This run uses the ASAP7 PDK with modified .lib files. The gates' delay, capacitance and power values were changed, so the results differ from those of the original ASAP7. The other PDK files (.lef, .gds, wire RC) are unchanged.

`config.mk`:
```
export PLATFORM = asap7
export DESIGN_NAME = usr_shift_sequencer
export DESIGN_NICKNAME = d
export VERILOG_FILES = /design/src/rtl/usr_pkg.sv /design/src/rtl/usr_bit_counter.sv /design/src/rtl/usr_shift_sequencer.sv
export SDC_FILE = /design/constraint.sdc
export NUM_CORES = 1
export LEC_CHECK = 0
export ABC_AREA = 0
export BUFFER_PORTS_ARGS = -buffer_cell BUFx4_ASAP7_75t_R
export CORE_ASPECT_RATIO = 0.9
export CORE_MARGIN = 1.2
export CORE_UTILIZATION = 47
export CORNER = WC
export CTS_BUF_LIST = BUFx8_ASAP7_75t_R BUFx16f_ASAP7_75t_R
export CTS_CLUSTER_SIZE = 16
export DETAILED_ROUTE_END_ITERATION = 8
export PLACE_DENSITY = 0.82
export RECOVER_POWER = 25
export SETUP_SLACK_MARGIN = 15.0
export SLEW_MARGIN = 20
export SYNTH_ARGS = -nofsm -noshare
export SYNTH_HDL_FRONTEND = slang
export SYNTH_SLANG_ARGS = --single-unit
export TNS_END_PERCENT = 10
export WC_NLDM_LIB_FILES = /design/modified/asap7sc7p5t_AO_RVT_SS_nldm_211120.lib /design/modified/asap7sc7p5t_INVBUF_RVT_SS_nldm_220122.lib /design/modified/asap7sc7p5t_OA_RVT_SS_nldm_211120.lib /design/modified/asap7sc7p5t_SIMPLE_RVT_SS_nldm_211120.lib /design/modified/asap7sc7p5t_SEQ_RVT_SS_nldm_220123.lib
```
`constraint.sdc`:
```
# times in ps, capacitances in fF
create_clock -name clk -period 271 [get_ports clk]
set_input_delay 27.1 -clock clk [delete_from_list [all_inputs] [get_ports clk]]
set_output_delay 27.1 -clock clk [all_outputs]
set_load 1 [all_outputs]
```
`src/rtl/usr_pkg.sv`:
```
// Shared definitions for the universal shift register and its upstream sequencer:
// select codes, sequencer state encoding and a select helper.
package usr_pkg;

  localparam logic [1:0] SEL_HOLD = 2'd0;
  localparam logic [1:0] SEL_SHR  = 2'd1;
  localparam logic [1:0] SEL_SHL  = 2'd2;
  localparam logic [1:0] SEL_LOAD = 2'd3;

  typedef enum logic [1:0] {
    ST_IDLE  = 2'd0,
    ST_LOAD  = 2'd1,
    ST_SHIFT = 2'd2,
    ST_DONE  = 2'd3
  } state_t;

  // dir=1 means MSB first, which the USR produces by shifting left.
  function automatic logic [1:0] shift_sel(input logic dir);
    return dir ? SEL_SHL : SEL_SHR;
  endfunction

endpackage

```
`src/rtl/usr_bit_counter.sv`:
```
// Shift-cycle counter for the sequencer: synchronous clear, enable, and a
// terminal flag at WIDTH-1 where it saturates instead of wrapping.
module usr_bit_counter #(
  parameter int WIDTH = 4,
  localparam int CW = (WIDTH > 1) ? $clog2(WIDTH) : 1
) (
  input  logic          clk,
  input  logic          rst,
  input  logic          clear,
  input  logic          enable,
  output logic [CW-1:0] count,
  output logic          terminal
);

  assign terminal = (count == CW'(WIDTH - 1));

  always_ff @(posedge clk) begin
    if (rst) begin
      count <= '0;
    end else if (clear) begin
      count <= '0;
    end else if (enable && !terminal) begin
      count <= count + 1'b1;
    end
  end

endmodule

```
`src/rtl/usr_shift_sequencer.sv`:
```
// Sequencer feeding a universal shift register: one LOAD cycle then WIDTH shift
// cycles per accepted word. Optional tx_stall input under USR_SEQ_STALL_EN.
module usr_shift_sequencer
  import usr_pkg::*;
#(
  parameter int WIDTH = 4
) (
  input  logic             clk,
  input  logic             rst,
  input  logic             in_valid,
  output logic             in_ready,
  input  logic [WIDTH-1:0] in_data,
  input  logic             in_dir,
  input  logic             fill_bit,
`ifdef USR_SEQ_STALL_EN
  input  logic             tx_stall,
`endif
  output logic [1:0]       usr_select,
  output logic [WIDTH-1:0] usr_parallel,
  output logic             usr_sright_in,
  output logic             usr_sleft_in,
  input  logic             usr_sright_out,
  input  logic             usr_sleft_out,
  output logic             tx_bit,
  output logic             tx_valid,
  output logic             done,
  output logic             busy
);

  localparam int CW = (WIDTH > 1) ? $clog2(WIDTH) : 1;

  state_t          state;
  logic            dir_q;
  logic [1:0]      sel_q;
  logic            tx_valid_q;
  logic            shift_stall;
  logic [CW-1:0]   count;
  logic            count_last;

`ifdef USR_SEQ_STALL_EN
  // Stall must freeze the USR in the same cycle, so it gates the registered select.
  assign shift_stall = tx_stall && (state == ST_SHIFT);
`else
  assign shift_stall = 1'b0;
`endif

  assign usr_select = shift_stall ? SEL_HOLD : sel_q;
  assign tx_valid   = tx_valid_q && !shift_stall;
  assign tx_bit     = dir_q ? usr_sleft_out : usr_sright_out;

  usr_bit_counter #(
    .WIDTH (WIDTH)
  ) u_bit_counter (
    .clk      (clk),
    .rst      (rst),
    .clear    (state == ST_LOAD),
    .enable   ((state == ST_SHIFT) && !shift_stall),
    .count    (count),
    .terminal (count_last)
  );

  // NOTE: every register here uses <= so all state updates see pre-edge values;
  // blocking assignments would make the outputs depend on statement order.
  always_ff @(posedge clk) begin
    if (rst) begin
      state         <= ST_IDLE;
      dir_q         <= 1'b0;
      sel_q         <= SEL_HOLD;
      usr_parallel  <= '0;
      usr_sright_in <= 1'b0;
      usr_sleft_in  <= 1'b0;
      tx_valid_q    <= 1'b0;
      done          <= 1'b0;
      busy          <= 1'b0;
      in_ready      <= 1'b1;
    end else begin
      unique case (state)
        ST_IDLE: begin
          if (in_valid && in_ready) begin
            state        <= ST_LOAD;
            dir_q        <= in_dir;
            sel_q        <= SEL_LOAD;
            usr_parallel <= in_data;
            // Fill enters the vacated end; the opposite serial input stays 0.
            usr_sleft_in  <= in_dir ? 1'b0 : fill_bit;
            usr_sright_in <= in_dir ? fill_bit : 1'b0;
            busy         <= 1'b1;
            in_ready     <= 1'b0;
          end
        end
        ST_LOAD: begin
          state      <= ST_SHIFT;
          sel_q      <= shift_sel(dir_q);
          tx_valid_q <= 1'b1;
        end
        ST_SHIFT: begin
          if (!shift_stall && count_last) begin
            state      <= ST_DONE;
            sel_q      <= SEL_HOLD;
            tx_valid_q <= 1'b0;
            done       <= 1'b1;
          end
        end
        ST_DONE: begin
          state    <= ST_IDLE;
          sel_q    <= SEL_HOLD;
          done     <= 1'b0;
          busy     <= 1'b0;
          in_ready <= 1'b1;
        end
        default: begin
          state <= ST_IDLE;
        end
      endcase
    end
  end

endmodule

```
`asap7_excerpts/config.mk`:
```
# Excerpt of asap7/config.mk
# A value set with ?= is a default, which the design's own settings replace.
export DONT_USE_CELLS          = *x1p*_ASAP7* *xp*_ASAP7*
export DONT_USE_CELLS          += SDF* ICG*
export IO_PLACER_H             ?= M4
export IO_PLACER_V             ?= M5
export MIN_ROUTING_LAYER       ?= M2
export MIN_CLK_ROUTING_LAYER   ?= M4
export MAX_ROUTING_LAYER       ?= M7
```
`asap7_excerpts/tech.lef`:
```
# Excerpt of asap7/lef/asap7_tech_1x_201209.lef
LAYER M2
  TYPE ROUTING ;
  DIRECTION HORIZONTAL ;
  WIDTH 0.018 ;
  PITCH 0.045 0.036 ;
END M2
LAYER M3
  TYPE ROUTING ;
  DIRECTION VERTICAL ;
  PITCH 0.036 ;
  WIDTH 0.018 ;
END M3
LAYER M4
  TYPE ROUTING ;
  DIRECTION HORIZONTAL ;
  PITCH 0.048 ;
  WIDTH 0.024 ;
END M4
LAYER M5
  TYPE ROUTING ;
  DIRECTION VERTICAL ;
  PITCH 0.048 ;
  WIDTH 0.024 ;
END M5
LAYER M6
  TYPE ROUTING ;
  DIRECTION HORIZONTAL ;
  PITCH 0.064 ;
  WIDTH 0.032 ;
END M6
LAYER M7
  TYPE ROUTING ;
  DIRECTION VERTICAL ;
  PITCH 0.064 ;
  WIDTH 0.032 ;
  TYPE ROUTING ;
  DIRECTION VERTICAL ;
END M7
# Excerpt of asap7/lef/asap7sc7p5t_28_R_1x_220121a.lef
SITE asap7sc7p5t
  CLASS CORE ;
  SIZE 0.054 BY 0.270 ;
END asap7sc7p5t
```
`asap7_excerpts/setRC.tcl`:
```
# Excerpt of asap7/setRC.tcl
# kohm/um and fF/um, for estimates until the routed wires are extracted.
set_layer_rc -layer M2 -resistance 4.62311E-02 -capacitance 1.84542E-01
set_layer_rc -layer M3 -resistance 3.63251E-02 -capacitance 1.53955E-01
set_layer_rc -layer M4 -resistance 2.03083E-02 -capacitance 1.89434E-01
set_layer_rc -layer M5 -resistance 1.93005E-02 -capacitance 1.71593E-01
set_layer_rc -layer M6 -resistance 1.18619E-02 -capacitance 1.76146E-01
set_layer_rc -layer M7 -resistance 1.25311E-02 -capacitance 1.47030E-01
set_wire_rc -signal -resistance 3.23151E-02 -capacitance 1.73323E-01
set_wire_rc -clock -resistance 5.13971E-02 -capacitance 1.44549E-01
```
`asap7_excerpts/modified/cells.lib`:
```
/* modified .lib: these are not the original PDK's values */
/* Excerpt of the modified library that the flow read. Cells: for some kinds of gate, the type with
   the most total area after synthesis of the first run. Some cells of the worst setup path after
   layout of the first run are included. Delay tables are given for some arcs of that path, cut to
   the rows and columns near its slews and loads. Where several tables fit an arc's edges, the
   slowest sets its delay; tables that set no delay on this path are left out. The other tables are
   samples, cut to their first index points. All files have the units and conditions of the first.
   Other cells, attributes and tables are omitted. */
/* /design/modified/asap7sc7p5t_AO_RVT_SS_nldm_211120.lib (modified) */
library (asap7sc7p5t_AO_RVT_SS_nldm_211120) {
  delay_model : table_lookup;
  capacitive_load_unit (1,ff);
  leakage_power_unit : "1pW";
  time_unit : "1ps";
  voltage_unit : "1V";
  input_threshold_pct_fall : 50;
  input_threshold_pct_rise : 50;
  nom_voltage : 0.63;
  output_threshold_pct_fall : 50;
  output_threshold_pct_rise : 50;
  slew_lower_threshold_pct_fall : 10;
  slew_lower_threshold_pct_rise : 10;
  slew_upper_threshold_pct_fall : 90;
  slew_upper_threshold_pct_rise : 90;
  lu_table_template (delay_template_7x7_x1) {
    variable_1 : input_net_transition;
    variable_2 : total_output_net_capacitance;
  }
  cell (AO21x1_ASAP7_75t_R) {
    area : 0.08748;
    leakage_power () {
      value : 1308.37;
    }
    pin (Y) {
      direction : output;
      function : "(A1 * A2) + (B)";
      max_capacitance : 46.08;
      timing () {
        related_pin : "A1";
        timing_sense : positive_unate;
        timing_type : combinational;
        cell_rise (delay_template_7x7_x1) {
          index_1 ("5, 10");
          index_2 ("0.72, 1.44, 2.88");
          values ( \
            "28.9459, 35.1054, 46.4535", \
            "30.4271, 36.5903, 47.9368" \
          );
        }
      }
    }
    pin (A1) {
      direction : input;
      capacitance : 0.540231;
    }
    pin (A2) {
      direction : input;
      capacitance : 0.554665;
    }
    pin (B) {
      direction : input;
      capacitance : 0.555598;
    }
  }
}
/* /design/modified/asap7sc7p5t_INVBUF_RVT_SS_nldm_220122.lib (modified) */
library (asap7sc7p5t_INVBUF_RVT_SS_nldm_211120) {
  lu_table_template (delay_template_7x7_x1) {
    variable_1 : input_net_transition;
    variable_2 : total_output_net_capacitance;
  }
  power_lut_template (power_template_7x7_x1) {
    variable_1 : input_transition_time;
    variable_2 : total_output_net_capacitance;
  }
  cell (BUFx3_ASAP7_75t_R) {
    area : 0.08748;
    pin (Y) {
      direction : output;
      function : "A";
      max_capacitance : 92.16;
      timing () {
        related_pin : "A";
        timing_sense : positive_unate;
        timing_type : combinational;
        cell_rise (delay_template_7x7_x1) {
          index_1 ("20, 40");
          index_2 ("1.44, 2.88, 5.76");
          values ( \
            "17.9144, 20.3789, 24.7975", \
            "22.3401, 24.8329, 29.2316" \
          );
        }
      }
    }
    pin (A) {
      direction : input;
      capacitance : 0.558322;
    }
  }
  cell (BUFx6f_ASAP7_75t_R) {
    area : 0.1458;
    leakage_power () {
      value : 4356.44;
    }
    pin (Y) {
      direction : output;
      function : "A";
      max_capacitance : 184.32;
    }
    pin (A) {
      direction : input;
      capacitance : 1.06328;
    }
  }
  cell (INVx1_ASAP7_75t_R) {
    area : 0.04374;
    leakage_power () {
      value : 756.659;
    }
    pin (Y) {
      direction : output;
      function : "!A";
      max_capacitance : 46.08;
      internal_power () {
        related_pin : "A";
        rise_power (power_template_7x7_x1) {
          index_1 ("5, 10, 20");
          index_2 ("0.72, 1.44");
          values ( \
            "0.128477, 0.13046", \
            "0.124804, 0.127631", \
            "0.120596, 0.122551" \
          );
        }
      }
    }
    pin (A) {
      direction : input;
      capacitance : 0.781334;
    }
  }
  cell (INVx6_ASAP7_75t_R) {
    area : 0.11664;
    pin (Y) {
      direction : output;
      function : "!A";
      max_capacitance : 368.64;
      timing () {
        related_pin : "A";
        timing_sense : negative_unate;
        timing_type : combinational;
        cell_fall (delay_template_7x7_x1) {
          index_1 ("20, 40, 80");
          index_2 ("5.76, 11.52");
          values ( \
            "13.6352, 18.3557", \
            "18.497, 24.9448", \
            "24.8846, 34.1266" \
          );
        }
      }
    }
    pin (A) {
      direction : input;
      capacitance : 4.36308;
    }
  }
}
/* /design/modified/asap7sc7p5t_OA_RVT_SS_nldm_211120.lib (modified) */
library (asap7sc7p5t_OA_RVT_SS_nldm_211120) {
  lu_table_template (delay_template_7x7_x1) {
    variable_1 : input_net_transition;
    variable_2 : total_output_net_capacitance;
  }
  power_lut_template (power_template_7x7_x1) {
    variable_1 : input_transition_time;
    variable_2 : total_output_net_capacitance;
  }
  cell (OA211x2_ASAP7_75t_R) {
    area : 0.11664;
    leakage_power () {
      value : 1661.09;
    }
    pin (Y) {
      direction : output;
      function : "(A1 * B * C) + (A2 * B * C)";
      max_capacitance : 92.16;
      timing () {
        related_pin : "B";
        timing_sense : positive_unate;
        timing_type : combinational;
        when : "(A1 * A2 * C)";
        cell_fall (delay_template_7x7_x1) {
          index_1 ("10, 20");
          index_2 ("1.44, 2.88");
          values ( \
            "35.3398, 39.3862", \
            "37.4215, 41.4662" \
          );
        }
      }
      internal_power () {
        related_pin : "C";
        when : "(!A1 * A2 * B)";
        rise_power (power_template_7x7_x1) {
          index_1 ("5, 10");
          index_2 ("1.44, 2.88");
          values ( \
            "0.170161, 0.17462", \
            "0.169361, 0.173833" \
          );
        }
      }
    }
    pin (A1) {
      direction : input;
      capacitance : 0.443468;
    }
    pin (A2) {
      direction : input;
      capacitance : 0.471775;
    }
    pin (B) {
      direction : input;
      capacitance : 0.357643;
    }
    pin (C) {
      direction : input;
      capacitance : 0.367653;
    }
  }
}
/* /design/modified/asap7sc7p5t_SIMPLE_RVT_SS_nldm_211120.lib (modified) */
library (asap7sc7p5t_SIMPLE_RVT_SS_nldm_211120) {
  lu_table_template (delay_template_7x7_x1) {
    variable_1 : input_net_transition;
    variable_2 : total_output_net_capacitance;
  }
  cell (AND3x1_ASAP7_75t_R) {
    area : 0.08748;
    leakage_power () {
      value : 1432.41;
    }
    pin (Y) {
      direction : output;
      function : "(A * B * C)";
      max_capacitance : 46.08;
      timing () {
        related_pin : "A";
        timing_sense : positive_unate;
        timing_type : combinational;
        cell_rise (delay_template_7x7_x1) {
          index_1 ("5, 10, 20");
          index_2 ("0.72, 1.44, 2.88");
          values ( \
            "30.4212, 35.9553, 45.5561", \
            "31.5695, 37.071, 46.6992", \
            "34.2017, 39.7193, 49.3408" \
          );
        }
      }
    }
    pin (A) {
      direction : input;
      capacitance : 0.718755;
    }
    pin (B) {
      direction : input;
      capacitance : 0.669584;
    }
    pin (C) {
      direction : input;
      capacitance : 0.668549;
    }
  }
  cell (NAND2x1_ASAP7_75t_R) {
    area : 0.08748;
    leakage_power () {
      value : 1356.47;
    }
    pin (Y) {
      direction : output;
      function : "(!A) + (!B)";
      max_capacitance : 46.08;
      timing () {
        related_pin : "A";
        timing_sense : negative_unate;
        timing_type : combinational;
        cell_rise (delay_template_7x7_x1) {
          index_1 ("5, 10, 20");
          index_2 ("0.72, 1.44, 2.88");
          values ( \
            "9.81253, 12.9239, 19.0157", \
            "10.8904, 14.0285, 20.1455", \
            "13.2094, 16.3285, 22.4457" \
          );
        }
      }
    }
    pin (A) {
      direction : input;
      capacitance : 1.06363;
    }
    pin (B) {
      direction : input;
      capacitance : 1.06311;
    }
  }
  cell (NOR2x1_ASAP7_75t_R) {
    area : 0.08748;
    leakage_power () {
      value : 1758.29;
    }
    pin (Y) {
      direction : output;
      function : "(!A * !B)";
      max_capacitance : 46.08;
      timing () {
        related_pin : "A";
        timing_sense : negative_unate;
        timing_type : combinational;
        cell_rise (delay_template_7x7_x1) {
          index_1 ("5, 10, 20");
          index_2 ("0.72, 1.44");
          values ( \
            "14.0841, 18.7807", \
            "15.7326, 20.464", \
            "18.5862, 23.353" \
          );
        }
      }
    }
    pin (A) {
      direction : input;
      capacitance : 0.855587;
    }
    pin (B) {
      direction : input;
      capacitance : 0.869645;
    }
  }
  cell (OR2x2_ASAP7_75t_R) {
    area : 0.08748;
    leakage_power () {
      value : 1781.12;
    }
    pin (Y) {
      direction : output;
      function : "(A) + (B)";
      max_capacitance : 92.16;
    }
    pin (A) {
      direction : input;
      capacitance : 0.444652;
    }
    pin (B) {
      direction : input;
      capacitance : 0.457612;
    }
  }
  cell (OR3x2_ASAP7_75t_R) {
    area : 0.10206;
    pin (Y) {
      direction : output;
      function : "(A) + (B) + (C)";
      max_capacitance : 92.16;
      timing () {
        related_pin : "A";
        timing_sense : positive_unate;
        timing_type : combinational;
        cell_fall (delay_template_7x7_x1) {
          index_1 ("5, 10, 20");
          index_2 ("1.44, 2.88, 5.76");
          values ( \
            "57.2537, 64.4427, 75.8057", \
            "58.185, 65.3798, 76.736", \
            "60.562, 67.7641, 79.1255" \
          );
        }
      }
    }
    pin (A) {
      direction : input;
      capacitance : 0.516756;
    }
    pin (B) {
      direction : input;
      capacitance : 0.478234;
    }
    pin (C) {
      direction : input;
      capacitance : 0.505998;
    }
  }
  cell (XOR2x2_ASAP7_75t_R) {
    area : 0.16038;
    leakage_power () {
      value : 3489.02;
    }
    pin (Y) {
      direction : output;
      function : "(A * !B) + (!A * B)";
      max_capacitance : 92.16;
      timing () {
        related_pin : "A";
        timing_sense : positive_unate;
        timing_type : combinational;
        when : "!B";
        cell_rise (delay_template_7x7_x1) {
          index_1 ("5, 10");
          index_2 ("1.44, 2.88, 5.76");
          values ( \
            "22.0297, 26.1015, 33.1173", \
            "23.0011, 27.0642, 34.075" \
          );
        }
      }
    }
    pin (A) {
      direction : input;
      capacitance : 0.83031;
    }
    pin (B) {
      direction : input;
      capacitance : 0.883133;
    }
  }
}
/* /design/modified/asap7sc7p5t_SEQ_RVT_SS_nldm_220123.lib (modified) */
library (asap7sc7p5t_SEQ_RVT_SS_nldm_220123) {
  lu_table_template (delay_template_7x7) {
    variable_1 : input_net_transition;
    variable_2 : total_output_net_capacitance;
  }
  power_lut_template (passive_power_template_7x1) {
    variable_1 : input_transition_time;
  }
  cell (DFFHQNx1_ASAP7_75t_R) {
    area : 0.2916;
    leakage_power () {
      value : 3148.24;
    }
    pin (QN) {
      direction : output;
      function : "IQN";
      max_capacitance : 46.08;
      timing () {
        related_pin : "CLK";
        timing_sense : non_unate;
        timing_type : rising_edge;
        cell_rise (delay_template_7x7) {
          index_1 ("10, 20");
          index_2 ("0.72, 1.44");
          values ( \
            "71.4075, 79.1199", \
            "75.1245, 82.8319" \
          );
        }
      }
    }
    pin (CLK) {
      direction : input;
      capacitance : 0.500235;
      internal_power () {
        when : "(!D * !QN)";
        fall_power (passive_power_template_7x1) {
          index_1 ("5, 10");
          values ( \
            "0.320424, 0.318931" \
          );
        }
      }
    }
    pin (D) {
      direction : input;
      capacitance : 0.587693;
    }
    ff (IQN,IQNN) {
      clocked_on : "CLK";
      next_state : "!D";
    }
  }
}
```
Results with the modified .lib:
# [The excerpt's cells in the synthesized netlist of the first run]
[synth_cells_by_type] lib_cell="DFFHQNx1" n=17 total_area_um2=4.957
[synth_cells_by_type] lib_cell="OA211x2" n=9 total_area_um2=1.050
[synth_cells_by_type] lib_cell="INVx1" n=16 total_area_um2=0.700
[synth_cells_by_type] lib_cell="AO21x1" n=7 total_area_um2=0.612
[synth_cells_by_type] lib_cell="BUFx6f" n=4 total_area_um2=0.583
[synth_cells_by_type] lib_cell="AND3x1" n=6 total_area_um2=0.525
[synth_cells_by_type] lib_cell="NOR2x1" n=4 total_area_um2=0.350
[synth_cells_by_type] lib_cell="OR2x2" n=4 total_area_um2=0.350
[synth_cells_by_type] lib_cell="NAND2x1" n=3 total_area_um2=0.262
[synth_cells_by_type] lib_cell="XOR2x2" n=1 total_area_um2=0.160
[synth_cells_by_type] lib_cell="INVx6" n=1 total_area_um2=0.117
[synth_cells_by_type] lib_cell="OR3x2" n=1 total_area_um2=0.102
[synth_cells_by_type] lib_cell="other types (12)" n=21 total_area_um2=2.362
[synth_cells_by_type] lib_cell="all cells" n=94 total_area_um2=12.131

# [Slew, load and delay along the final worst setup path of the first run]
# Loads are pin plus wire capacitance. Wire resistance can move a delay away from a plain table lookup.
[layout_launch] path_type="flip-flop to flip-flop" launch_clk_at_ps=40.2
[layout_path_arcs] lib_cell="DFFHQNx1" pins="CLK->QN" edges="rise->rise" input_wire_delay_ps=0.0 input_slew_ps=14.6 fanout=1 load_fF=0.68 cell_delay_ps=72.6 out_arrival_ps=112.8
[layout_path_arcs] lib_cell="BUFx3" pins="A->Y" edges="rise->rise" input_wire_delay_ps=0.1 input_slew_ps=27.0 fanout=2 load_fF=5.22 cell_delay_ps=25.1 out_arrival_ps=138.0
[layout_path_arcs] lib_cell="INVx6" pins="A->Y" edges="rise->fall" input_wire_delay_ps=0.9 input_slew_ps=21.6 fanout=2 load_fF=1.35 cell_delay_ps=10.3 out_arrival_ps=149.2
[layout_path_arcs] lib_cell="OR3x2" pins="A->Y" edges="fall->fall" input_wire_delay_ps=0.1 input_slew_ps=7.7 fanout=6 load_fF=4.01 cell_delay_ps=69.1 out_arrival_ps=218.4
[layout_path_arcs] lib_cell="OR2x2" pins="A->Y" edges="fall->fall" input_wire_delay_ps=0.8 input_slew_ps=42.4 fanout=1 load_fF=0.53 cell_delay_ps=46.4 out_arrival_ps=265.6
[layout_path_arcs] lib_cell="OA211x2" pins="B->Y" edges="fall->fall" input_wire_delay_ps=0.0 input_slew_ps=14.9 fanout=1 load_fF=0.95 cell_delay_ps=35.0 out_arrival_ps=300.6
[layout_capture] arrival_time_ps=300.7 required_time_ps=306.1 setup_slack_ps=5.4

Results with the modified .lib:
==> summary.md, run 1 <==
| Metric | Value |
|---|---|
| Largest net degree at the start of global routing | `14` |
| Register-to-Register Path Depth | `5` |
| WS Path Type | `register to register` |
| Seq cells post-synth | `17` |
| Avg Cell Area, Syn | `0.1291 um2` |
| Via-per-instance ratio | `5.545` |
| DR WL/cell | `1.333 um` |
| Yosys top cell area share | `0.4087` |
| Gr usage total | `0.05099` |
| Die width | `7.755 um` |
| Initial drt markers | `10` |
| Global route overflow | `0` |
| Dpl ws | `2.193 ps` |
| Clk sinks | `17` |
| Switch Pwr | `0.04946 mW` |
| WL final | `208 um` |
| Final Hold Viols | `0` |
| Final setup skew | `1.348 ps` |
| FF/Latch Area | `4.957 um2` |
| Max Cap Viol | `0` |
| Fmax | `3766 MHz` |
| Net Sw Frac | `0.2968` |
| DR WL M3 | `106 um` |
| Post-Synthesis Cells | `94` |
| Top cell type by total area after synthesis | `DFFHQNx1` |
| Worst Hold Launch | `rst` |
| Area of the core | `24.29 um2` |
| Ratio of cells with drive above 1 in the final layout | `0.5082` |
| Detailed-router iteration count before antenna repair | `2` |
| Routed Antenna Nets | `0` |
| Req. time, crit path | `306 ps` |
| Max IR drop VDD | `4.970 mV` |
| DPL Wire Length | `164.4 um` |
| Pint | `0.1170 mW` |
| Leakage | `188.9 nW` |
| Clk slew on worst S/H paths | `15 ps` |
| Total number of vias | `865` |
| First-pass GRT wire length | `364 um` |
| Worst Hold End | `state[0]` |
| Worst-case clock buffer depth | `2` |
| Worst Path Max Fanout | `6` |
| Reg2reg end | `usr_parallel[2]` |
| I/O pin total | `24` |
| Max-slew violations | `0` |
| Die area | `55.99 um2` |
| CP Capture Type | `register` |
| Startpoint class of the critical path | `register` |
| R2r setup slk | `5 ps` |
| Pwr/cell area | `10530 mW/mm2` |
| Number of H-tree levels | `1` |
| CTS tree | `done` |
| WHS | `4.742 ps` |
| Minimum clock period | `265.6 ps` |
| WL M4 | `16 um` |
| Slew headroom | `0.7641` |
| Number of synthesis warnings | `1` |
| # diodes | `0` |
| Distinct cells, synth | `24` |
| Slew @ Worst Pin | `75.50 ps` |
| Worst Hold Path Cells | `2` |
| Remaining DRCs | `0` |
| Combinational Power Share | `0.358` |
| WL M2 | `75 um` |
| Final Util | `0.6513` |
| Status | `complete, no violations` |
| Period utilization | `0.9800` |
| Ranking of synthesized cells by area | `DFFHQNx1 (41%), OA211x2 (8.7%), INVx1 (5.8%), AO21x1 (5.0%), BUFx6f (4.8%)` |
| Clock buffers created by TritonCTS | `3` |
| Mapped Nets | `105` |
| Critical path arrival | `301 ps` |
| Final net count | `134` |
| RSZ-0062 raised after global routing | `true` |
| Synthesis-to-finish area growth | `30.40%` |
| Initial Utilization | `0.4994` |
| Row cnt | `17` |
| Fillers | `123` |
| Number of port buffers | `23` |
| Cell Area, Synth | `12.13 um2` |
| Routability Congestion | `0.4547` |
| Sequential power share | `0.330` |
| Root Buffer | `BUFx8` |
| Multi-input logic area | `5.147 um2` |
| Clk pwr share | `0.312` |
| Clk Latency, worst-skew pair | `40 ps` |
| Setup WS post-layout | `5.432 ps` |
| Final setup vio count | `0` |
| R2r startpoint | `state[0]` |
| Die Ht | `7.220 um` |
| Register area share after synthesis | `0.4087` |
| Vias in the first global route | `900` |
| # hold bufs at CTS | `0` |
| Min-Delay Path Class | `input pin to register` |
==> layout by cell type (no fill, tap or decap), drive strengths merged <==
master | Yosys | layout
BUF | 10 | 37
INV | 17 | 18
DFFHQN | 17 | 17
OA211 | 9 | 9
AO21 | 7 | 7
AND3 | 6 | 6
AND2 | 4 | 4
OR2 | 4 | 4
NOR2 | 4 | 4
NAND2 | 3 | 3
AOI211 | 2 | 2
OA21 | 2 | 2
OR3 | 2 | 2
AND4 | 1 | 1
OR4 | 1 | 1
AOI21 | 1 | 1
XOR2 | 1 | 1
AO22 | 1 | 1
OAI21 | 1 | 1
OAI22 | 1 | 1
==> worst max-delay path: stages, from the launching register on <==
cell	delay, ps
DFFHQNx1	73
BUFx3	25
INVx6	10
OR3x2	69
OR2x2	46
OA211x2	35
==> registers in the layout (all words and copies together), names as in the netlist <==
name	flops
done	1
usr_sleft_in	1
u_bit_counter.count	2
sel_q	2
tx_valid_q	1
dir_q	1
busy	1
in_ready	1
usr_sright_in	1
state	2
usr_parallel	4
==> per-layer routing <==
metal  track usage  part of all wire
M7               0                 0
M6               0                 0
M5         0.02019             0.048
M4         0.02401             0.077
M3          0.1048              0.51
M2          0.1001              0.36
==> logic make-up after synthesis <==
family,after synthesis,share of synthesized area
buffers and inverters,27,0.1671
AND/OR/NAND/NOR,25,0.1863
AO/OA/AOI/OAI,24,0.2248
flip-flops,17,0.4087
XOR/XNOR,1,0.01322
==> worst max-delay path by stage <==
| stage | end | start |
|---|---|---|
| 3_3_place_gp | usr_parallel[0] | state[0] |
| 3_5_place_dp | usr_parallel[0] | state[1] |
| 2_1_floorplan | usr_parallel[0] | state[0] |
| 5_1_grt | usr_parallel[3] | state[0] |
| 6_report | usr_parallel[2] | state[0] |
| 4_1_cts | usr_parallel[2] | state[0] |
==> layout make-up <==
class | count | share of cell area
multi-input combinational | 50 | 0.3253
sequential | 17 | 0.3134
timing repair buffer | 34 | 0.2101
tap | 34 | 0.06267
inverter | 17 | 0.05161
clock buffer | 3 | 0.03318
clock inverter | 1 | 0.003687
==> synthesized netlist by cell type <==
library cell and number:
OAI21x1 1, OR3x1 1, AO21x1 7, NOR2x1 4
BUFx6f 4, OA21x2 2, AND2x2 4, BUFx2 5
OR2x2 4, INVx6 1, OR4x2 1, AND3x1 6
AOI211x1 2, AO22x1 1, AOI21x1 1, OAI22x1 1
OA211x2 9, NAND2x1 3, DFFHQNx1 17, INVx1 16
OR3x2 1, XOR2x2 1, AND4x2 1, BUFx12f 1
==> what timing repair did <==
action / CTS / global route
endpoints found under the hold margin: 0 / 0
endpoints found under the setup margin: 10 / 9
setup buffers: 1 / 0
gates resized for setup: 0 / 2
pin swaps: 1 / 7
==> through the flow <==
| step | instances | total power [mW] | area [um2] | TNS (ps) |
|---|---|---|---|---|
| after detailed placement | 151 | 0.1148 | 15.13 | 0 |
| after floorplan | 94 | 0.1004 | 12.10 | -50.71 |
| after global placement | 151 | 0.1142 | 15.13 | 0 |
| after CTS | 156 | 0.1673 | 15.80 | 0 |
| final | 156 | 0.1666 | 15.82 | 0 |
| after global routing | 156 | 0.1730 | 15.82 | -2.891 |
==> power groups by stage <==
stage | Clock, mW | Sequential (mW) | Combinational (mW)
after floorplan | 0 | 0.0570 | 0.0435
after global placement | 0 | 0.0564 | 0.0578
after detailed placement | 0 | 0.0566 | 0.0582
after CTS | 0.0521 | 0.0551 | 0.0600
after global routing | 0.0543 | 0.0555 | 0.0631
final | 0.0519 | 0.0550 | 0.0597
Power figures use the tool's default switching activity.
==> run 2, diff against run 1 <==
--- a/config.mk
+++ b/config.mk
@@ -9,12 +9,12 @@
 export BUFFER_PORTS_ARGS = -buffer_cell BUFx4_ASAP7_75t_R
 export CORE_ASPECT_RATIO = 0.9
 export CORE_MARGIN = 1.2
-export CORE_UTILIZATION = 47
+export CORE_UTILIZATION = 49
 export CORNER = WC
-export CTS_BUF_LIST = BUFx8_ASAP7_75t_R BUFx16f_ASAP7_75t_R
+export CTS_BUF_LIST = BUFx2_ASAP7_75t_R
 export CTS_CLUSTER_SIZE = 16
 export DETAILED_ROUTE_END_ITERATION = 8
-export PLACE_DENSITY = 0.82
+export PLACE_DENSITY = 0.85
 export RECOVER_POWER = 25
 export SETUP_SLACK_MARGIN = 15.0
 export SLEW_MARGIN = 20
Results with the modified .lib:
==> run 2 against run 1 <==
- the run now ends with setup timing unresolved
- cell count decreased by 0.64%
- power decreased by 13%
- sequential cell count unchanged
- non-clock buffer count increased by 1
- clock power decreased by 40%
- setup slack got worse by 8.6 ps
- core utilization increased by 4.3 points
==> summary.md, run 2 (synthesis gave the netlist of run 1 again) <==
| Metric | Value |
|---|---|
| R2r setup slk | `-3 ps (was 5 ps)` |
| # diodes | `0 (unchanged)` |
| Ratio of cells with drive above 1 in the final layout | `0.5203 (was 0.5082)` |
| Failing checks | `setup timing` |
| I/O pin total | `24 (unchanged)` |
| CP Capture Type | `register (unchanged)` |
| Worst Hold Launch | `rst (unchanged)` |
| Root Buffer | `BUFx2 (was BUFx8)` |
| Max Cap Viol | `0 (unchanged)` |
| Req. time, crit path | `311 ps (was 306 ps)` |
| Min-Delay Path Class | `input pin to register (unchanged)` |
| Area of the core | `22.39 um2 (was 24.29 um2)` |
| Leakage | `183.6 nW (was 188.9 nW)` |
| Period utilization | `1.012 (was 0.9800)` |
| Synthesis-to-finish area growth | `28.12% (was 30.40%)` |
| Row cnt | `16 (was 17)` |
| Gr usage total | `0.05000 (was 0.05099)` |
| Final Non-Filler Cells | `155 (was 156)` |
| DPL Wire Length | `161.8 um (was 164.4 um)` |
| Slew headroom | `0.7997 (was 0.7641)` |
| Worst-case clock buffer depth | `2 (unchanged)` |
| Remaining DRCs | `0 (unchanged)` |
| Crit path from | `state[0] (unchanged)` |
| Setup WS post-layout | `-3.152 ps (was 5.432 ps)` |
| Worst Hold Path Cells | `3 (was 2)` |
| Final net count | `135 (was 134)` |
| WS Path Type | `register to register (unchanged)` |
| Detailed-router iteration count before antenna repair | `3 (was 2)` |
| Slew @ Worst Pin | `64.11 ps (was 75.50 ps)` |
| R2r startpoint | `state[0] (unchanged)` |
| Critical path arrival | `314 ps (was 301 ps)` |
| Final setup skew | `3.770 ps (was 1.348 ps)` |
| RSZ-0062 raised after global routing | `true (unchanged)` |
| Minimum clock period | `274.2 ps (was 265.6 ps)` |
| Worst Hold End | `state[0] (unchanged)` |
| Largest Register | `usr_parallel (unchanged)` |
| Clk sinks | `17 (unchanged)` |
| Commonest non-fill, non-tap cell in the layout | `BUFx4 (unchanged)` |
| Number of port buffers | `23 (unchanged)` |
| Sequential power share | `0.378 (was 0.330)` |
| Initial Utilization | `0.5417 (was 0.4994)` |
| Routability Congestion | `0.4490 (was 0.4547)` |
| Number of H-tree levels | `1 (unchanged)` |
| Clk Latency, worst-skew pair | `43 ps (was 40 ps)` |
| Largest net degree at the start of global routing | `11 (was 14)` |
| Pwr/cell area | `9322 mW/mm2 (was 10530 mW/mm2)` |
| Final Hold Viols | `0 (unchanged)` |
| Pint | `0.09763 mW (was 0.1170 mW)` |
| Routed Antenna Nets | `0 (unchanged)` |
| Net Sw Frac | `0.3249 (was 0.2968)` |
| Final Util | `0.6940 (was 0.6513)` |
| DR WL/cell | `1.271 um (was 1.333 um)` |
| Placed Cells | `149 (was 151)` |
| Status | `finished, violations left (was complete, no violations)` |
| Clk pwr share | `0.214 (was 0.312)` |
| Total number of vias | `843 (was 865)` |
| Die Ht | `7.120 um (was 7.220 um)` |
| Clock buffers created by TritonCTS | `3 (unchanged)` |
| CTS tree | `done (unchanged)` |
| Register-to-Register Path Depth | `5 (unchanged)` |
| Initial drt markers | `43 (was 10)` |
| Switch Pwr | `0.04708 mW (was 0.04946 mW)` |
| Die width | `7.644 um (was 7.755 um)` |
| Final setup vio count | `4 (was 0)` |
| WL final | `197 um (was 208 um)` |
| Fmax | `3648 MHz (was 3766 MHz)` |
| Global route overflow | `0 (unchanged)` |
| Die area | `54.43 um2 (was 55.99 um2)` |
| Startpoint class of the critical path | `register (unchanged)` |
| Max-slew violations | `0 (unchanged)` |
| First-pass GRT wire length | `344 um (was 364 um)` |
| Most frequent cells in the layout | `BUFx4 (22), DFFHQNx1 (17), INVx1 (16), BUFx3 (10), OA211x2 (9) (was BUFx4 (22), DFFHQNx1 (17), INVx1 (16), BUFx3 (11), OA211x2 (9))` |
| Vias in the first global route | `867 (was 900)` |
| Via-per-instance ratio | `5.439 (was 5.545)` |
| Max IR drop VDD | `3.803 mV (was 4.970 mV)` |
| Reg2reg end | `usr_parallel[3] (was usr_parallel[2])` |
| Max reg flops | `4 (unchanged)` |
| Worst Path Max Fanout | `6 (unchanged)` |
| Clk slew on worst S/H paths | `32 ps (was 15 ps)` |
| Combinational Power Share | `0.409 (was 0.358)` |
| Fillers | `112 (was 123)` |
==> run 2: critical path: stages (launching register included) <==
cell and delay [ps]:
DFFHQNx1 85, BUFx3 27, INVx6 10, OR3x2 69, OR2x2 46, OA211x2 34
==> run 2: cell type report <==
cell class | instances | area [um2] | area share
flip-flops and latches | 17 | 4.957 | 0.3189
clock buffers | 4 | 0.2916 | 0.01876
multi-input cells | 50 | 5.161 | 0.3321
well taps | 32 | 0.9331 | 0.06004
repair buffers | 35 | 3.383 | 0.2176
inverters | 17 | 0.8165 | 0.05253
==> run 2: power by group through the flow <==
stage / clock (mW) / combinational (mW) / sequential, mW
final: 0.0310 / 0.0592 / 0.0547
after global routing: 0.0329 / 0.0627 / 0.0552
after CTS: 0.0317 / 0.0600 / 0.0548
after global placement: 0 / 0.0574 / 0.0569
after detailed placement: 0 / 0.0580 / 0.0568
after floorplan: 0 / 0.0435 / 0.0570
==> run 2: worst max path at each step <==
stage	to	slack [ps]	depth (start not counted)
after floorplan	usr_parallel[0]	-12	6
after global placement	usr_parallel[3]	2	5
after detailed placement	usr_parallel[3]	-2	5
after CTS	usr_parallel[3]	-3	5
after global routing	usr_parallel[3]	-9	5
final	usr_parallel[3]	-3	5
==> run 2: routing by layer <==
metal	wire (um)	vias to the layer above	global-route usage	share of wire
M4	14	20	0.01832	0.071
M6	0	0	0	0
M7	0	-	0	0
M2	73	423	0.09758	0.37
M1	-	361	-	-
M3	93	39	0.09305	0.47
M5	16	0	0.03783	0.081
==> run 2: metrics by stage <==
stage / TNS, ps / worst slack (ps) / power, mW / instance area (um2) / hold slack (ps)
6_report: -11.32 / -3.152 / 0.1449 / 15.54 / 10.76
4_1_cts: -12.04 / -3.428 / 0.1465 / 15.54 / 9.606
3_5_place_dp: -5.288 / -1.605 / 0.1148 / 15.08 / 49.43
3_3_place_gp: 0 / 2.096 / 0.1142 / 15.08 / 49.24
2_1_floorplan: -50.71 / -11.96 / 0.1004 / 12.10 / 22.01
5_1_grt: -39.98 / -8.964 / 0.1508 / 15.54 / 11.23
==> run 2: what timing repair did <==
item / in CTS / in global routing
endpoints found under the hold margin: 2 / 0
hold buffers: 1 / 0
endpoints found under the setup margin: 10 / 11
setup buffers: 1 / 0
resized for setup: 2 / 1
pin swaps: 5 / 9
==> run 3, diff against run 2 <==
--- a/config.mk
+++ b/config.mk
@@ -6,7 +6,7 @@
 export NUM_CORES = 1
 export LEC_CHECK = 0
 export ABC_AREA = 0
-export BUFFER_PORTS_ARGS = -buffer_cell BUFx4_ASAP7_75t_R
+export BUFFER_PORTS_ARGS = -buffer_cell BUFx2_ASAP7_75t_R
 export CORE_ASPECT_RATIO = 0.9
 export CORE_MARGIN = 1.2
 export CORE_UTILIZATION = 49
Results with the modified .lib:
==> run 3 against run 2 <==
- the run still ends with setup timing unresolved
- sequential share of layout area grew 1.0 points
- sequential cell count did not move
- non-clock buffer count increased by 2
- core utilization down 2.1 points
- hold slack worse by 0.31 ps
- power is 3.1% lower
- design area fell by 3.1%
- wire length grew 5.6%
- combinational power down 6.6%
- global-route usage fell by 0.053 points
- clock power shrank 2%
- first-iteration DRC count fell by 70%
- largest cell class unchanged
- highest routed layer unchanged
==> summary.md, run 3 (synthesis gave the netlist of run 1 again) <==
| Metric | Value |
|---|---|
| First-pass GRT wire length | `343 um (was 344 um)` |
| Most frequent cells in the layout | `BUFx2 (26), DFFHQNx1 (17), INVx1 (16), BUFx3 (13), OA211x2 (9) (was BUFx4 (22), DFFHQNx1 (17), INVx1 (16), BUFx3 (10), OA211x2 (9))` |
| Status | `finished, violations left (unchanged)` |
| Leakage | `168.6 nW (was 183.6 nW)` |
| Remaining DRCs | `0 (unchanged)` |
| Slew @ Worst Pin | `59.46 ps (was 64.11 ps)` |
| Ratio of cells with drive above 1 in the final layout | `0.5200 (was 0.5203)` |
| Startpoint class of the critical path | `register (unchanged)` |
| Largest net degree at the start of global routing | `11 (unchanged)` |
| Final setup vio count | `4 (unchanged)` |
| Number of port buffers | `23 (unchanged)` |
| Max reg flops | `4 (unchanged)` |
| Dpl ws | `-1.680 ps (was -1.605 ps)` |
| CP Capture Type | `register (unchanged)` |
| Initial Utilization | `0.5417 (unchanged)` |
| Setup WS post-layout | `-2.982 ps (was -3.152 ps)` |
| Die Ht | `7.120 um (unchanged)` |
| Number of H-tree levels | `1 (unchanged)` |
| Synthesis-to-finish area growth | `24.15% (was 28.12%)` |
| Vias in the first global route | `896 (was 867)` |
| Via-per-instance ratio | `5.535 (was 5.439)` |
| Area of the core | `22.39 um2 (unchanged)` |
| Commonest non-fill, non-tap cell in the layout | `BUFx2 (was BUFx4)` |
| Worst-case clock buffer depth | `2 (unchanged)` |
| Clk slew on worst S/H paths | `34 ps (was 32 ps)` |
| Fmax | `3650 MHz (was 3648 MHz)` |
| DPL Wire Length | `164.7 um (was 161.8 um)` |
| WL final | `208 um (was 197 um)` |
| Routed Antenna Nets | `0 (unchanged)` |
| Cell Chain, Critical Path | `BUFx3 -> INVx6 -> OR3x2 -> OR2x2 -> OA211x2 (unchanged)` |
| Clk Latency, worst-skew pair | `43 ps (about the same)` |
| Gr usage total | `0.04947 (was 0.05000)` |
| Final net count | `137 (was 135)` |
| Critical path's slowest cell | `DFFHQNx1 (unchanged)` |
| Row cnt | `16 (unchanged)` |
| Slew headroom | `0.8142 (was 0.7997)` |
| Clk sinks | `17 (unchanged)` |
| Total number of vias | `869 (was 843)` |
| Routability Congestion | `0.4523 (was 0.4490)` |
| Max-slew violations | `0 (unchanged)` |
| Worst path top cell family by delay | `simple AND/OR/NAND/NOR gates (unchanged)` |
| Crit path buf inv count | `2 (unchanged)` |
| Root Buffer | `BUFx2 (unchanged)` |
| Worst Path Max Fanout | `6 (unchanged)` |
| Final setup skew | `3.628 ps (was 3.770 ps)` |
| # diodes | `0 (unchanged)` |
| Period utilization | `1.011 (was 1.012)` |
| Largest Register | `usr_parallel (unchanged)` |
| WS Path Type | `register to register (unchanged)` |
| RSZ-0062 raised after global routing | `true (unchanged)` |
| Req. time, crit path | `313 ps (was 311 ps)` |
| I/O pin total | `24 (unchanged)` |
| Die area | `54.43 um2 (unchanged)` |
| Max Cap Viol | `0 (unchanged)` |
| Global route overflow | `0 (unchanged)` |
| Final Hold Viols | `0 (unchanged)` |
| Minimum clock period | `274.0 ps (was 274.2 ps)` |
| Min-Delay Path Class | `input pin to register (unchanged)` |
| Critical path arrival | `316 ps (was 314 ps)` |
| Clock buffers created by TritonCTS | `3 (unchanged)` |
| CTS tree | `done (unchanged)` |
| Die width | `7.644 um (unchanged)` |
| Pwr/cell area | `9321 mW/mm2 (was 9322 mW/mm2)` |
| Critical path's largest stage delay | `86 ps (was 85 ps)` |
| Max IR drop VDD | `4.867 mV (was 3.803 mV)` |
| Detailed-router iteration count before antenna repair | `3 (unchanged)` |
| DR WL/cell | `1.325 um (was 1.271 um)` |
| Initial drt markers | `13 (was 43)` |
| Failing checks | `setup timing (unchanged)` |
| WHS | `10.45 ps (was 10.76 ps)` |
| Fillers | `122 (was 112)` |
-- run 3: repair_timing --
action | 4_1_cts | 5_1_grt
pin swaps | 9 | 1
gates resized for setup | 2 | 0
cloned | 0 | 0
setup endpoints to repair | 8 | 13
setup buffers | 1 | 0
hold buffers | 1 | 0
endpoints found under the hold margin | 2 | 0
-- run 3: final timing paths --
check | startpoint | end | slack (ps) | cells after the start
max | state[0] | usr_parallel[0] | -3 | 5
min | rst | done | 10 | 3
max reg2reg | state[0] | usr_parallel[0] | -3 | 5
min reg2reg | done | done | 95 | 1
-- run 3: per-layer routing --
layer / wire length, um / part of all wire / track usage
M2: 75 / 0.36 / 0.09360
M3: 104 / 0.50 / 0.09953
M4: 14 / 0.067 / 0.02137
M5: 14 / 0.067 / 0.02758
M6: 0 / 0 / 0
M7: 0 / 0 / 0
-- run 3: final cells by class --
cell class                      count  area (um2)  area share
Multi-Input combinational cell     50       5.147      0.3417
Sequential cell                    17       4.957      0.3291
Timing Repair Buffer               37       2.931      0.1946
Tap cell                           32      0.9331     0.06196
Inverter                           17      0.8165     0.05421
Clock buffer                        3      0.2187     0.01452
Clock inverter                      1     0.05832    0.003872
-- run 3: worst reg2reg max path, stage delays in order, from the launching register on --
cell      delay [ps]
DFFHQNx1          86
BUFx3             26
INVx6             10
OR3x2             69
OR2x2             47
OA211x2           34
-- run 3: metrics by stage --
stage	power (mW)	setup TNS [ps]	cell area (um2)	cells	util
3_5_place_dp	0.1101	-6.034	14.58	151	0.6510
3_3_place_gp	0.1093	0	14.58	151	0.6510
4_1_cts	0.1412	-14.02	15.06	157	0.6725
2_1_floorplan	0.1004	-50.71	12.10	94	-
5_1_grt	0.1459	-39.16	15.06	157	0.6725
6_report	0.1404	-11.07	15.06	157	0.6725
-- run 3: power breakdown --
group	internal (mW)	switching (mW)	leakage [nW]
clock network	0.0101	0.0203	2.93
logic	0.0303	0.0249	119
registers	0.0508	0.00388	46.5
total	0.0912	0.0490	169
